File: config.mk
export PLATFORM = asap7
export DESIGN_NAME = adc_capture_ctrl
export DESIGN_NICKNAME = d
export VERILOG_FILES = /design/src/rtl/adc_pkg.sv /design/src/rtl/adc_capture_ctrl_spi_engine.sv /design/src/rtl/adc_capture_ctrl.sv
export SDC_FILE = /design/constraint.sdc
export NUM_CORES = 1
export LEC_CHECK = 0
export ABC_AREA = 1
export BUFFER_PORTS_ARGS = -buffer_cell BUFx2_ASAP7_75t_R
export CAP_MARGIN = 40
export CORE_MARGIN = 3
export CORE_UTILIZATION = 61
export CORNER = BC
export DETAILED_ROUTE_END_ITERATION = 6
export GPL_ROUTABILITY_DRIVEN = 1
export GPL_TIMING_DRIVEN = 0
export PLACE_DENSITY_LB_ADDON = 0.05
export SLEW_MARGIN = 20
export SYNTH_ARGS = -nofsm -noshare
export SYNTH_HDL_FRONTEND = slang
export SYNTH_HIERARCHICAL = 1
export SYNTH_MINIMUM_KEEP_SIZE = 0
export SYNTH_SLANG_ARGS = --single-unit
File: constraint.sdc
# times in ps, capacitances in fF
create_clock -name clk -period 732 [get_ports clk]
set_input_delay 73.2 -clock clk [delete_from_list [all_inputs] [get_ports clk]]
set_output_delay 73.2 -clock clk [all_outputs]
set_load 2 [all_outputs]
File: src/rtl/adc_pkg.sv
// adc_pkg: lane modes, register command words, FSM state type and
// helpers shared by the ADC capture controller and its SPI engine.
package adc_pkg;

    localparam logic [1:0] LaneModeOne  = 2'b00;
    localparam logic [1:0] LaneModeTwo  = 2'b01;
    localparam logic [1:0] LaneModeFour = 2'b10;

    localparam logic [14:0] ExitReg = 15'h0014;
    localparam logic [14:0] ModeReg = 15'h0020;

    localparam logic [23:0] CmdEnter = 24'hA00000;
    localparam logic [23:0] CmdExit  = {1'b0, ExitReg, 8'h01};

    localparam logic [5:0] CfgPulses = 6'd24;

    typedef enum logic [2:0] {
        IDLE,
        CNV_PULSE,
        WAIT_BUSY,
        RD_XFER,
        OUT,
        CFG_XFER,
        CSN_WAIT
    } state_t;

    function automatic logic [23:0] mode_cmd(input logic [1:0] md);
        return {1'b0, ModeReg, md, 6'b0};
    endfunction

    // Register-access sequence: 0 enter, 1 mode write, 2 exit.
    function automatic logic [23:0] cfg_cmd(input logic [1:0] idx,
                                            input logic [1:0] md);
        case (idx)
            2'd0:    return CmdEnter;
            2'd1:    return mode_cmd(md);
            default: return CmdExit;
        endcase
    endfunction

    function automatic logic [5:0] sck_pulses(input logic [1:0] md);
        case (md)
            LaneModeTwo:  return 6'd16;
            LaneModeFour: return 6'd8;
            default:      return 6'd32;
        endcase
    endfunction

endpackage

File: src/rtl/adc_capture_ctrl_spi_engine.sv
// adc_spi_engine: csn/sck timing for one SPI transaction of a given pulse
// count; shifts sdi out MSB first and strobes sample as sck rises.
module adc_spi_engine #(
    parameter int SCK_DIV = 2
) (
    input  logic        clk,
    input  logic        reset,
    input  logic        go,
    input  logic [5:0]  pulses,
    input  logic [23:0] tx_word,
    output logic        sck,
    output logic        csn,
    output logic        sdi,
    output logic        sample,
    output logic        done
);

    logic        active;
    logic        tail;
    logic [15:0] div_cnt;
    logic [5:0]  pulse_cnt;
    logic [5:0]  pulse_num;
    logic [23:0] shreg;
    logic        phase_end;

    assign phase_end = active && !tail && (div_cnt == 16'(SCK_DIV - 1));
    assign sample    = phase_end && !sck;

    always_ff @(posedge clk) begin
        if (reset) begin
            active    <= 1'b0;
            tail      <= 1'b0;
            div_cnt   <= '0;
            pulse_cnt <= '0;
            pulse_num <= '0;
            shreg     <= '0;
            sck       <= 1'b0;
            csn       <= 1'b1;
            sdi       <= 1'b0;
            done      <= 1'b0;
        end else begin
            done <= 1'b0;
            if (go && !active) begin
                active    <= 1'b1;
                tail      <= 1'b0;
                csn       <= 1'b0;
                sck       <= 1'b0;
                div_cnt   <= '0;
                pulse_cnt <= '0;
                pulse_num <= pulses;
                sdi       <= tx_word[23];
                shreg     <= {tx_word[22:0], 1'b0};
            end else if (tail) begin
                // sck already low for a cycle; close the frame
                active <= 1'b0;
                tail   <= 1'b0;
                csn    <= 1'b1;
                sdi    <= 1'b0;
                done   <= 1'b1;
            end else if (phase_end) begin
                div_cnt <= '0;
                sck     <= !sck;
                if (sck) begin
                    pulse_cnt <= pulse_cnt + 6'd1;
                    if (pulse_cnt == pulse_num - 6'd1) begin
                        tail <= 1'b1;
                    end else begin
                        sdi   <= shreg[23];
                        shreg <= {shreg[22:0], 1'b0};
                    end
                end
            end else if (active) begin
                div_cnt <= div_cnt + 16'd1;
            end
        end
    end

endmodule

File: src/rtl/adc_capture_ctrl.sv
// adc_capture_ctrl: conversion/readback and lane-mode config master for the
// multi-lane SAR ADC. Define ADC_BUSY_TIMEOUT_EN to enable the busy timeout.
module adc_capture_ctrl
    import adc_pkg::*;
#(
    parameter int SCK_DIV      = 2,
    parameter int CNV_HIGH     = 4,
    parameter int CSN_GAP      = 4,
    parameter int BUSY_TIMEOUT = 1024
) (
    input  logic        clk,
    input  logic        reset,
    input  logic        start,
    input  logic        cfg_req,
    input  logic [1:0]  cfg_lane_md,
    output logic        idle,
    output logic [1:0]  lane_md,
    output logic        cnv,
    input  logic        busy,
    output logic        sck,
    output logic        csn,
    output logic        sdi,
    input  logic [3:0]  sdo,
    output logic [31:0] m_data,
    output logic        m_valid,
    input  logic        m_ready,
    output logic        timeout
);

    state_t      state;
    state_t      state_n;
    logic [15:0] cnt;
    logic        cnt_clr;
    logic        busy_m;
    logic        busy_s;
    logic        seen_high;
    logic [31:0] sr;
    logic [31:0] sr_shift;
    logic [31:0] m_data_r;
    logic [1:0]  lane_md_r;
    logic [1:0]  md_lat;
    logic [1:0]  cfg_idx;
    logic        cfg_active;
    logic        go;
    logic [5:0]  pulses;
    logic [23:0] tx_word;
    logic        sample;
    logic        done;
    logic        cap;
    logic        load_cfg;
    logic        cfg_step;
    logic        cfg_end;
`ifdef ADC_BUSY_TIMEOUT_EN
    logic        to_set;
    logic        timeout_r;
`endif

    adc_spi_engine #(
        .SCK_DIV(SCK_DIV)
    ) u_spi (
        .clk     (clk),
        .reset   (reset),
        .go      (go),
        .pulses  (pulses),
        .tx_word (tx_word),
        .sck     (sck),
        .csn     (csn),
        .sdi     (sdi),
        .sample  (sample),
        .done    (done)
    );

    always_ff @(posedge clk) begin
        if (reset) state <= IDLE;
        else       state <= state_n;
    end

    always_comb begin
        state_n  = state;
        go       = 1'b0;
        tx_word  = '0;
        pulses   = sck_pulses(lane_md_r);
        cnt_clr  = 1'b0;
        cap      = 1'b0;
        load_cfg = 1'b0;
        cfg_step = 1'b0;
        cfg_end  = 1'b0;
        idle     = 1'b0;
        cnv      = 1'b0;
        m_valid  = 1'b0;
`ifdef ADC_BUSY_TIMEOUT_EN
        to_set   = 1'b0;
`endif
        unique case (state)
            IDLE: begin
                idle = 1'b1;
                // configuration wins over a simultaneous start
                if (cfg_req) begin
                    state_n  = CFG_XFER;
                    go       = 1'b1;
                    tx_word  = CmdEnter;
                    pulses   = CfgPulses;
                    load_cfg = 1'b1;
                end else if (start) begin
                    state_n = CNV_PULSE;
                    cnt_clr = 1'b1;
                end
            end
            CNV_PULSE: begin
                cnv = 1'b1;
                if (cnt == 16'(CNV_HIGH - 1)) begin
                    state_n = WAIT_BUSY;
                    cnt_clr = 1'b1;
                end
            end
            WAIT_BUSY: begin
                if (seen_high && !busy_s) begin
                    state_n = RD_XFER;
                    go      = 1'b1;
                end
`ifdef ADC_BUSY_TIMEOUT_EN
                else if (cnt == 16'(BUSY_TIMEOUT - 1)) begin
                    state_n = CSN_WAIT;
                    cnt_clr = 1'b1;
                    to_set  = 1'b1;
                end
`endif
            end
            RD_XFER: begin
                if (done) begin
                    state_n = OUT;
                    cap     = 1'b1;
                end
            end
            OUT: begin
                m_valid = 1'b1;
                if (m_ready) begin
                    state_n = CSN_WAIT;
                    cnt_clr = 1'b1;
                end
            end
            CFG_XFER: begin
                if (done) begin
                    state_n = CSN_WAIT;
                    cnt_clr = 1'b1;
                end
            end
            CSN_WAIT: begin
                if (cnt == 16'(CSN_GAP - 1)) begin
                    if (!cfg_active) begin
                        state_n = IDLE;
                    end else if (cfg_idx == 2'd2) begin
                        state_n = IDLE;
                        cfg_end = 1'b1;
                    end else begin
                        state_n  = CFG_XFER;
                        go       = 1'b1;
                        pulses   = CfgPulses;
                        tx_word  = cfg_cmd(2'(cfg_idx + 2'd1), md_lat);
                        cfg_step = 1'b1;
                    end
                end
            end
            default: state_n = IDLE;
        endcase
    end

    // sdo[0] carries the most significant bit of each lane group
    always_comb begin
        sr_shift = {sr[30:0], sdo[0]};
        unique case (lane_md_r)
            LaneModeTwo:  sr_shift = {sr[29:0], sdo[0], sdo[1]};
            LaneModeFour: sr_shift = {sr[27:0], sdo[0], sdo[1], sdo[2], sdo[3]};
            default:      sr_shift = {sr[30:0], sdo[0]};
        endcase
    end

    always_ff @(posedge clk) begin
        if (reset) begin
            cnt        <= '0;
            busy_m     <= 1'b0;
            busy_s     <= 1'b0;
            seen_high  <= 1'b0;
            sr         <= '0;
            m_data_r   <= '0;
            lane_md_r  <= LaneModeOne;
            md_lat     <= LaneModeOne;
            cfg_idx    <= '0;
            cfg_active <= 1'b0;
        end else begin
            busy_m <= busy;
            busy_s <= busy_m;
            cnt    <= cnt_clr ? '0 : cnt + 16'd1;

            if (state == IDLE)
                seen_high <= 1'b0;
            else if (busy_s && (state == CNV_PULSE || state == WAIT_BUSY))
                seen_high <= 1'b1;

            if (go)
                sr <= '0;
            else if (sample && state == RD_XFER)
                sr <= sr_shift;

            if (cap) m_data_r <= sr;

            if (load_cfg) begin
                md_lat     <= (cfg_lane_md == 2'b11) ? LaneModeOne : cfg_lane_md;
                cfg_idx    <= '0;
                cfg_active <= 1'b1;
            end else if (cfg_step) begin
                cfg_idx <= cfg_idx + 2'd1;
            end

            if (cfg_end) begin
                lane_md_r  <= md_lat;
                cfg_active <= 1'b0;
            end
        end
    end

    assign m_data  = m_data_r;
    assign lane_md = lane_md_r;

`ifdef ADC_BUSY_TIMEOUT_EN
    always_ff @(posedge clk) begin
        if (reset)       timeout_r <= 1'b0;
        else if (to_set) timeout_r <= 1'b1;
    end
    assign timeout = timeout_r;
`else
    logic unused_busy_timeout;
    assign unused_busy_timeout = (BUSY_TIMEOUT != 0);
    assign timeout = 1'b0;
`endif

endmodule

==> results of run 1 <==
-- Yosys cell counts (all sizes together) --
| cell type | instances | share of area |
|---|---|---|
| AND2 | 44 | 0.029 |
| AND3 | 57 | 0.039 |
| AND4 | 16 | 0.012 |
| AND5 | 1 | 0.00087 |
| AO21 | 66 | 0.043 |
| AO22 | 32 | 0.031 |
| AO32 | 2 | 0.0017 |
| AOI21 | 65 | 0.056 |
| AOI211 | 1 | 0.0013 |
| BUF | 57 | 0.042 |
| DFFHQN | 150 | 0.33 |
| INV | 169 | 0.056 |
| NAND2 | 93 | 0.064 |
| NAND3 | 40 | 0.048 |
| NOR2 | 65 | 0.047 |
| NOR3 | 42 | 0.081 |
| OA21 | 19 | 0.014 |
| OA211 | 33 | 0.029 |
| OAI21 | 48 | 0.042 |
| OAI22 | 10 | 0.011 |
| OR3 | 2 | 0.0013 |
| OR4 | 4 | 0.0030 |
| TIELO | 1 | 0.00033 |
| XNOR2 | 4 | 0.0048 |
| XOR2 | 14 | 0.017 |
-- final cells by class --
cell class / instances / area share
clock buffers: 26 / 0.0378
plain buffers: 57 / 0.0382
flip-flops and latches: 150 / 0.295
inverters: 169 / 0.0511
clock inverters: 6 / 0.00354
repair buffers: 51 / 0.0251
well taps: 108 / 0.0213
multi-input cells: 658 / 0.522
tie cells: 20 / 0.00590
-- flip-flops by register name, indices dropped and copies added, names as in the netlist, 2 cells and up --
register and flops:
m_data 32, sr 32, u_spi/shreg 23, cnt 16, u_spi/div_cnt 16, u_spi/pulse_cnt 6
u_spi/pulse_num 6, state 3, cfg_idx 2, lane_md 2, md_lat 2
-- worst paths after layout --
check	startpoint	end	slack (ps)
worst max-delay path	state[2]	u_spi/div_cnt[10]	367
worst min-delay path	busy	busy_m	21
worst max register to register	state[2]	u_spi/div_cnt[10]	367
worst min register to register	busy_m	busy_s	34
-- power breakdown --
group	internal [mW]	switching [mW]
sequential	0.338	0.0165
clock	0.221	0.129
combinational	0.109	0.192
-- critical path, stage by stage (launching register included) --
cell,delay (ps)
DFFHQNx1,59
NAND2x2,26
NOR2x2,19
NAND2x2,21
OA21x2,21
NAND2x2,18
BUFx12f,27
AND2x2,24
NOR2x1,32
INVx1,39
AOI21x1,25
OA21x2,19
AND2x2,14
-- cell families (layout without fill, tap and decap cells) --
family | Yosys count | in the layout | synth area share
and+or+nand+nor | 364 | 364 | 0.325
AOI/OAI and AO/OA | 276 | 276 | 0.229
buffers and inverters | 226 | 309 | 0.0984
DFF | 150 | 150 | 0.326
xor gates and xnor gates | 18 | 18 | 0.0215
other | 1 | 20 | 0.000326
-- per-stage QoR --
| stage | hold slack, ps | total power [mW] | worst slack [ps] |
|---|---|---|---|
| after CTS | 20.1 | 1.01 | 369 |
| after global placement | 33.0 | 0.664 | 364 |
| after floorplan | 32.7 | 0.635 | 407 |
| final | 21.5 | 1.00 | 367 |
| after detailed placement | 33.2 | 0.665 | 365 |
| after global routing | 19.0 | 1.03 | 354 |
-- layer usage --
| metal | track usage | part of all wire | up-vias |
|---|---|---|---|
| M1 | - | - | 3557 |
| M2 | 0.157 | 0.43 | 4629 |
| M3 | 0.126 | 0.48 | 355 |
| M4 | 0.0202 | 0.078 | 45 |
| M5 | 0.0115 | 0.015 | 0 |
| M6 | 0 | 0 | 0 |
| M7 | 0 | 0 | - |
==> impl_metrics.csv, run 1 <==
group,metric,value,unit
floorplanning,dieArea,434,um2
sta,fin_crit,365,ps
placed_design,gp_congestion,0.546,
layout,final_cells,1245,
synthesis,synth.ff_latch_count,150,
floorplanning,fp.coreArea,216,um2
sta,finalSetupViolCount,0,
placed_design,portBuffers,51,
cts,cts.clk_slew.worst_paths,13,ps
cts,clk_latency,64,ps
detailed_routing,wl_m3,1.11,mm
sta,rsz0062_at_grt,"no",
min_path,worstHoldPathCells,2,
floorplanning,start_util,0.623,
global_route,grt-ovfl-total,0,
placed_design,dp_cells,1213,
synthesis,ys_seq_area_frac,0.326,
outcome,status,"complete, no violations",
job,cap_violations,0,
sta,max_slew_margin,0.704,
pwr,powerDensity,6780,nW/um2
detailed_routing,wl_m4,183,um
placed_design,dpl_cell_area,142,um2
layout,final_util,0.687,
critical_path,r2r_cells,12,
detailed_routing,drtIter0Drc,169,
sta,maxSlewViolCount,0,
floorplanning,die_y,20.8,um
global_route,grt_max_degree,17,
sta,worstMarginPinSlew,94.8,ps
layout,area_growth,10.3,%
detailed_routing,totalWireLength,2.33,mm
synthesis,yosysWarnings,33,
cts,cts-htree-levels,4,
cts,root_buffer,"BUFx4",
detailed_routing,dr.pass1.iters,6,
sta,max_freq,2.74,GHz
sta,finalHoldViolations,0,
synthesis,syn-cell-area,134,um2
cts,cts_setup_buffers,0,
layout,diodes,0,
detailed_routing,drc,0,
placed_design,hpwl,1.79,mm
critical_path,startpoint_type,"flip-flop",
synthesis,synthCells,1035,
cts,cts.sinks,150,
pwr,p_leak,96.6,nW
critical_path,cp.required,787,ps
detailed_routing,num_vias,8586,
floorplanning,pin_count,53,
layout,final_nets,1136,
detailed_routing,via_per_inst,6.90,
detailed_routing,postRouteAntennaNets,0,
detailed_routing,wl_per_cell,1.87,um
synthesis,synth_cell_types,38,
cts,tritoncts,"built",
floorplanning,die_x,20.8,um
min_path,hold_class,"in -> reg",
synthesis,avgSynthCellArea,0.130,um2
critical_path,cp.arrival,420,ps
global_route,grt_first_pass_wirelength,3.79,mm
sta,timing.final.crit_share,0.499,
layout,ff_latch_area,43.7,um2
cts,clock_path_buffers,2,
sta,fin_tns_setup,0,ps
layout,n_fill_cell,1169,
layout,layout_commonest_cell,"INVx1",
layout,mostFrequentLayoutCells,"INVx1 (162), DFFHQNx1 (150), BUFx2 (94)",
global_route,grt_pass1_vias,7811,
cts,post_cts_resize_count,0,
layout,drive_above_1_share,0.276,
critical_path,crit_path_end_kind,"flip-flop",
detailed_routing,wl_m2,1.00,mm
pwr,ir_drop,2.27,mV
layout,multi_input_area,77.3,um2
cts,cts_made_buffers,17,
global_route,grt_usage,0.0649,
critical_path,path_max_fanout,15,
cts,ctsHoldBuffers,0,
layout,finalInstanceArea,148,um2
sta,finalClockSkew,5.23,ps
critical_path,path_class,"reg -> reg",
floorplanning,num_rows,54,
No activity file was read; power rests on OpenSTA's default activity.
==> inputs of run 2 (changes only) <==
clock period = 380 ps   (was 732 ps; I/O delays follow)
==> run 2 against run 1 <==
  * Fmax is 0.11% higher
  * Register-to-register slack worse by 350 ps
  * Clock skew is 0.23 ps higher
  * Critical endpoint unchanged
==> impl_metrics.csv, run 2 (synthesized netlist as in run 1, its figures left out) <==
group,metric,value,unit
outcome,status,"complete, no violations",
sta,timing.final.crit_share,0.960,
job,cap_violations,0,
detailed_routing,postRouteAntennaNets,0,
critical_path,cp.arrival,420,ps
sta,worstMarginPinSlew,94.9,ps
floorplanning,die_y,20.8,um
min_path,hold_class,"in -> reg",
sta,max_slew_margin,0.704,
pwr,p_leak,96.9,nW
cts,cts.sinks,150,
cts,tritoncts,"built",
critical_path,timing.rr.start,"state[2]",
floorplanning,fp.coreArea,216,um2
cts,root_buffer,"BUFx4",
sta,maxSlewViolCount,0,
detailed_routing,totalWireLength,2.33,mm
critical_path,critPathBufInv,2,
critical_path,startpoint_type,"flip-flop",
detailed_routing,dr.pass1.iters,6,
detailed_routing,wl_per_cell,1.86,um
layout,area_growth,10.6,%
global_route,grt_max_degree,17,
sta,rsz0062_at_grt,"no",
floorplanning,num_rows,54,
min_path,hold_path_end,"md_lat[1]",
min_path,worstHoldPathCells,3,
detailed_routing,drc,0,
layout,drive_above_1_share,0.279,
global_route,grt_usage,0.0650,
cts,clk_latency,64,ps
layout,layout_commonest_cell,"INVx1",
critical_path,path_cells,"NAND2x2, NOR2x2, NAND2x2, OA21x2, NAND2x2, BUFx12f, AND2x2, NOR2x1, INVx1, AOI21x1, OA21x2, AND2x2",
critical_path,r2r_slack,15,ps
detailed_routing,drtIter0Drc,169,
layout,mostFrequentLayoutCells,"INVx1 (162), DFFHQNx1 (150), BUFx2 (99)",
critical_path,r2r_cells,12,
global_route,grt-ovfl-total,0,
sta,holdWs,9.21,ps
sta,finalHoldViolations,0,
placed_design,gp_congestion,0.546,
floorplanning,pin_count,53,
global_route,grt_first_pass_wirelength,3.80,mm
critical_path,max_stage_delay,59,ps
cts,cts.clk_slew.worst_paths,12,ps
cts,cts-htree-levels,4,
critical_path,crit_path_end_kind,"flip-flop",
critical_path,cpMostUsedCell,"NAND2x2",
layout,diodes,0,
pwr,powerDensity,13000,nW/um2
placed_design,portBuffers,51,
critical_path,cp.required,435,ps
floorplanning,dieArea,434,um2
sta,fin_tns_setup,0,ps
layout,final_nets,1141,
sta,finalClockSkew,5.47,ps
cts,cts_setup_buffers,0,
critical_path,slowest_stage,"DFFHQNx1",
floorplanning,die_x,20.8,um
floorplanning,start_util,0.623,
detailed_routing,num_vias,8591,
sta,finalSetupViolCount,0,
detailed_routing,via_per_inst,6.87,
cts,clock_path_buffers,2,
critical_path,crit_family,"simple AND/OR/NAND/NOR gates",
cts,cts_made_buffers,17,
min_path,hold_start,"cfg_req",
sta,max_freq,2.74,GHz
sta,fin_crit,365,ps
critical_path,path_max_fanout,15,
critical_path,path_class,"reg -> reg",
pwr,ir_drop,4.38,mV
placed_design,hpwl,1.79,mm
critical_path,r2r-end,"u_spi/div_cnt[10]",
global_route,grt_pass1_vias,7831,
## run 2: cell types whose count changed in the layout (fill, tap and decap cells not counted)
| cell | before | now |
|---|---|---|
| BUFx2 | 94 | 99 |
## run 2: per-stage QoR
stage / instances / utilization / setup WS, ps / power [mW] / cell area [um2]
floorplan: 1054 / - / 54.5 / 1.22 / 135
global placement: 1213 / 0.658 / 12.4 / 1.28 / 142
detailed placement: 1213 / 0.658 / 12.7 / 1.28 / 142
CTS: 1250 / 0.688 / 17.2 / 1.94 / 149
global route: 1250 / 0.688 / 2.21 / 1.99 / 149
finish: 1250 / 0.688 / 15.3 / 1.94 / 149
## run 2: worst register-to-register path: stages, from the launching register on
cell and delay (ps):
DFFHQNx1 59, NAND2x2 27, NOR2x2 20, NAND2x2 23, OA21x2 22, NAND2x2 18, BUFx12f 31, AND2x2 26
NOR2x1 32, INVx1 41, AOI21x1 26, OA21x2 19, AND2x2 14
## run 2: worst max-delay path by stage
stage / from / to / slack [ps] / cells past startpoint
after global placement: state[2] / u_spi/div_cnt[10] / 12 / 12
after floorplan: state[2] / u_spi/div_cnt[10] / 55 / 12
after detailed placement: state[2] / u_spi/div_cnt[10] / 13 / 12
after global routing: state[2] / u_spi/div_cnt[10] / 2 / 12
final: state[2] / u_spi/div_cnt[10] / 15 / 12
after CTS: state[2] / u_spi/div_cnt[10] / 17 / 12
## run 2: cell type report
type	count	area, um2
Timing Repair Buffer	56	4.08
Fill cell	1165	67.2
Tap cell	108	3.15
Sequential cell	150	43.7
Clock buffer	26	5.60
Inverter	169	7.57
Multi-Input combinational cell	658	77.3
Buffer	57	5.66
Clock inverter	6	0.525
Tie cell	20	0.875
## run 2: routing by layer
metal | GRT usage | wire [um] | vias to the layer above
M7 | 0 | 0 | -
M4 | 0.0201 | 180 | 48
M1 | - | - | 3569
M2 | 0.157 | 996 | 4621
M5 | 0.0115 | 37 | 0
M3 | 0.126 | 1110 | 353
M6 | 0 | 0 | 0
## run 2: where the power goes
part,total (mW),internal (mW),switching [mW]
clock network,0.674,0.425,0.249
logic,0.581,0.210,0.371
registers,0.683,0.651,0.0318
total,1.94,1.29,0.651
## run 2: timing repair
item	4_1_cts	5_1_grt
hold buffers	5	0
gates resized for setup	0	0
hold endpoints to repair	3	0
==> inputs of run 3 (changes only) <==
ABC_AREA = 0   (was 1)
clock period = 400 ps   (was 380 ps; I/O delays follow)
==> run 3 against run 2 <==
  * Hold slack lost 4.7 ps
  * Register-to-register slack improved by 100 ps
  * Sequential power up 2%
  * Core utilization up 1.6 points
  * Synthesized cell count decreased by 15%
  * Via count is 8.4% lower
  * Cell area shrank 15%
  * Clock skew increased by 0.71 ps
  * Sequential share of layout area increased by 5.1 points
  * Clock power shrank 19%
  * Synthesized area shrank 15%
  * Sequential cell count unchanged
==> impl_metrics.csv, run 3 <==
group,metric,value,unit
outcome,status,"complete, no violations",
floorplanning,die_y,19.7,um
critical_path,cp.required,452,ps
layout,layout_commonest_cell,"DFFHQNx1",
detailed_routing,drtIter0Drc,191,
sta,finalHoldViolations,0,
sta,fin_crit,282,ps
synthesis,synth-simple-area-share,0.240,
synthesis,avgSynthCellArea,0.129,um2
global_route,grt_usage,0.0667,
min_path,worstHoldPathCells,4,
critical_path,startpoint_type,"flip-flop",
critical_path,path_max_fanout,10,
synthesis,synthArstFlopShare,0,
placed_design,gp_congestion,0.542,
cts,cts.sinks,150,
cts,tritoncts,"built",
min_path,hold_start,"cfg_lane_md[1]",
sta,worst_slack,118,ps
placed_design,dp_slack,120,ps
layout,n_fill_cell,935,
sta,timing.final.crit_share,0.705,
cts,cts_made_buffers,17,
layout,diodes,0,
placed_design,dpl_cell_area,121,um2
pwr,swShare,0.295,
synthesis,yosysWarnings,33,
detailed_routing,num_vias,7872,
pwr,combinationalPowerShare,0.294,
synthesis,synth_fa_ha_area_frac,0,
sta,fin_tns_setup,0,ps
critical_path,r2r_cells,10,
job,cap_violations,0,
detailed_routing,postRouteAntennaNets,0,
synthesis,synth_compound_area_frac,0.266,
layout,multi_input_area,60.8,um2
floorplanning,fp.coreArea,180,um2
critical_path,r2r-end,"u_spi/pulse_num[3]",
critical_path,r2r_slack,118,ps
sta,holdWs,4.48,ps
detailed_routing,wl_m2,858,um
synthesis,synth.top_cell.area_share,0.384,
sta,rsz0062_at_grt,"no",
layout,final_nets,984,
detailed_routing,drc,0,
synthesis,synth_comb_area_leader,"compound AO/OA/AOI/OAI gates",
layout,ff_latch_area,43.7,um2
layout,final_util,0.704,
layout,final_cells,1082,
detailed_routing,wl_per_cell,1.97,um
pwr,p_sw,521,uW
global_route,grt-ovfl-total,0,
critical_path,timing.rr.start,"state[2]",
synthesis,ys_seq_area_frac,0.384,
layout,mostFrequentLayoutCells,"DFFHQNx1 (150), BUFx2 (104), NAND2x1 (101)",
synthesis,synth_xor_area_frac,0.0267,
pwr,ir_drop,4.42,mV
synthesis,synthCells,881,
pwr,clock_power_share,0.311,
detailed_routing,wl_m4,183,um
sta,finalClockSkew,6.18,ps
cts,clock_path_buffers,2,
synthesis,synth_most_common_cell,"DFFHQNx1",
pwr,p_leak,87.0,nW
synthesis,synth_top_flop_cell,"DFFHQNx1",
cts,cts-htree-levels,4,
sta,max_freq,3.55,GHz
critical_path,path_class,"reg -> reg",
synthesis,synth_top_area_cell,"DFFHQNx1",
global_route,grt_pass1_vias,7358,
synthesis,synth_common_cells,"DFFHQNx1 (150), NAND2x1 (101), INVx1 (99)",
pwr,seq_power_share,0.395,
detailed_routing,via_per_inst,7.28,
sta,max_slew_margin,0.795,
global_route,grt_max_degree,17,
global_route,grt_first_pass_wirelength,3.47,mm
synthesis,synth.ff_latch_count,150,
pwr,p_int,1.24,mW
sta,maxSlewViolCount,0,
synthesis,synth_cell_types,47,
synthesis,syn-cell-area,114,um2
min_path,hold_class,"in -> reg",
detailed_routing,totalWireLength,2.13,mm
floorplanning,dieArea,387,um2
placed_design,dp_cells,1048,
cts,root_buffer,"BUFx4",
layout,area_growth,11.1,%
floorplanning,num_rows,49,
detailed_routing,dr.pass1.iters,4,
cts,cts.clk_slew.worst_paths,13,ps
synthesis,yosys-top-cells-area,"DFFHQNx1 (38%), OA211x2 (9.4%), NAND2x1 (7.7%)",
cts,clk_latency,64,ps
floorplanning,start_util,0.633,
placed_design,hpwl,1.58,mm
detailed_routing,wl_m3,1.05,mm
min_path,hold_path_end,"md_lat[0]",
sta,finalSetupViolCount,0,
layout,drive_above_1_share,0.365,
sta,worstMarginPinSlew,65.7,ps
layout,finalInstanceArea,127,um2
pwr,powerDensity,13900,nW/um2
floorplanning,pin_count,53,
placed_design,portBuffers,50,
floorplanning,die_x,19.7,um
critical_path,crit_path_end_kind,"flip-flop",
critical_path,cp.arrival,334,ps
pwr,p_total,1.76,mW
run 3: cell types whose count changed after synthesis, sizes merged, moves of 22 or more:
cell    delta
INV       -68
OAI21     -37
OA211     +59
NAND3     -36
AOI21     -44
AOI221    +22
NOR3      -41
NOR2      -45
run 3: layout make-up:
cell class | instances | share of cell area
multi-input combinational | 567 | 0.479
sequential | 150 | 0.345
buffer | 62 | 0.0397
clock buffer | 26 | 0.0376
inverter | 101 | 0.0352
timing repair buffer | 53 | 0.0305
tap | 98 | 0.0225
tie | 20 | 0.00690
clock inverter | 5 | 0.00311
run 3: power by group through the flow:
stage,Clock (mW),Sequential (mW),Combinational [mW]
floorplan,0,0.710,0.460
global placement,0,0.713,0.507
detailed placement,0,0.714,0.514
CTS,0.554,0.697,0.517
global route,0.572,0.699,0.540
finish,0.549,0.696,0.519
run 3: repair_timing:
item                      in CTS  in global routing
setup buffers                  0                  0
hold buffers                   2                  1
resized for setup              0                  0
hold endpoints to repair      12                  1
run 3: logic make-up after synthesis:
kind of cell,count (synthesis)
AO/OA/AOI/OAI,256
XOR/XNOR,19
AND/OR/NAND/NOR,292
buffers and inverters,163
flip-flops,150
other,1
run 3: layer usage:
metal	share of wire	up-vias	GRT usage
M7	0	-	0
M3	0.49	378	0.133
M5	0.018	0	0.0156
M1	-	3218	-
M4	0.086	46	0.0216
M6	0	0	0
M2	0.40	4230	0.153
run 3: how the worst max path moves through the flow:
stage | startpoint | end | slack [ps] | cells past startpoint
floorplan | state[2] | u_spi/pulse_num[1] | 140 | 10
global placement | state[2] | u_spi/pulse_num[1] | 121 | 10
detailed placement | state[2] | u_spi/pulse_num[1] | 120 | 10
CTS | state[2] | u_spi/pulse_num[3] | 121 | 10
global route | state[2] | u_spi/pulse_num[3] | 108 | 10
finish | state[2] | u_spi/pulse_num[3] | 118 | 10
run 3: worst max-delay path: stages, from the launching register on:
cell	delay, ps
DFFHQNx1	47
BUFx2	30
OR4x1	30
OR2x2	20
OA21x2	23
NAND2x1	15
NAND2x1	15
BUFx2	26
BUFx2	29
NAND2x1	11
OA211x2	21
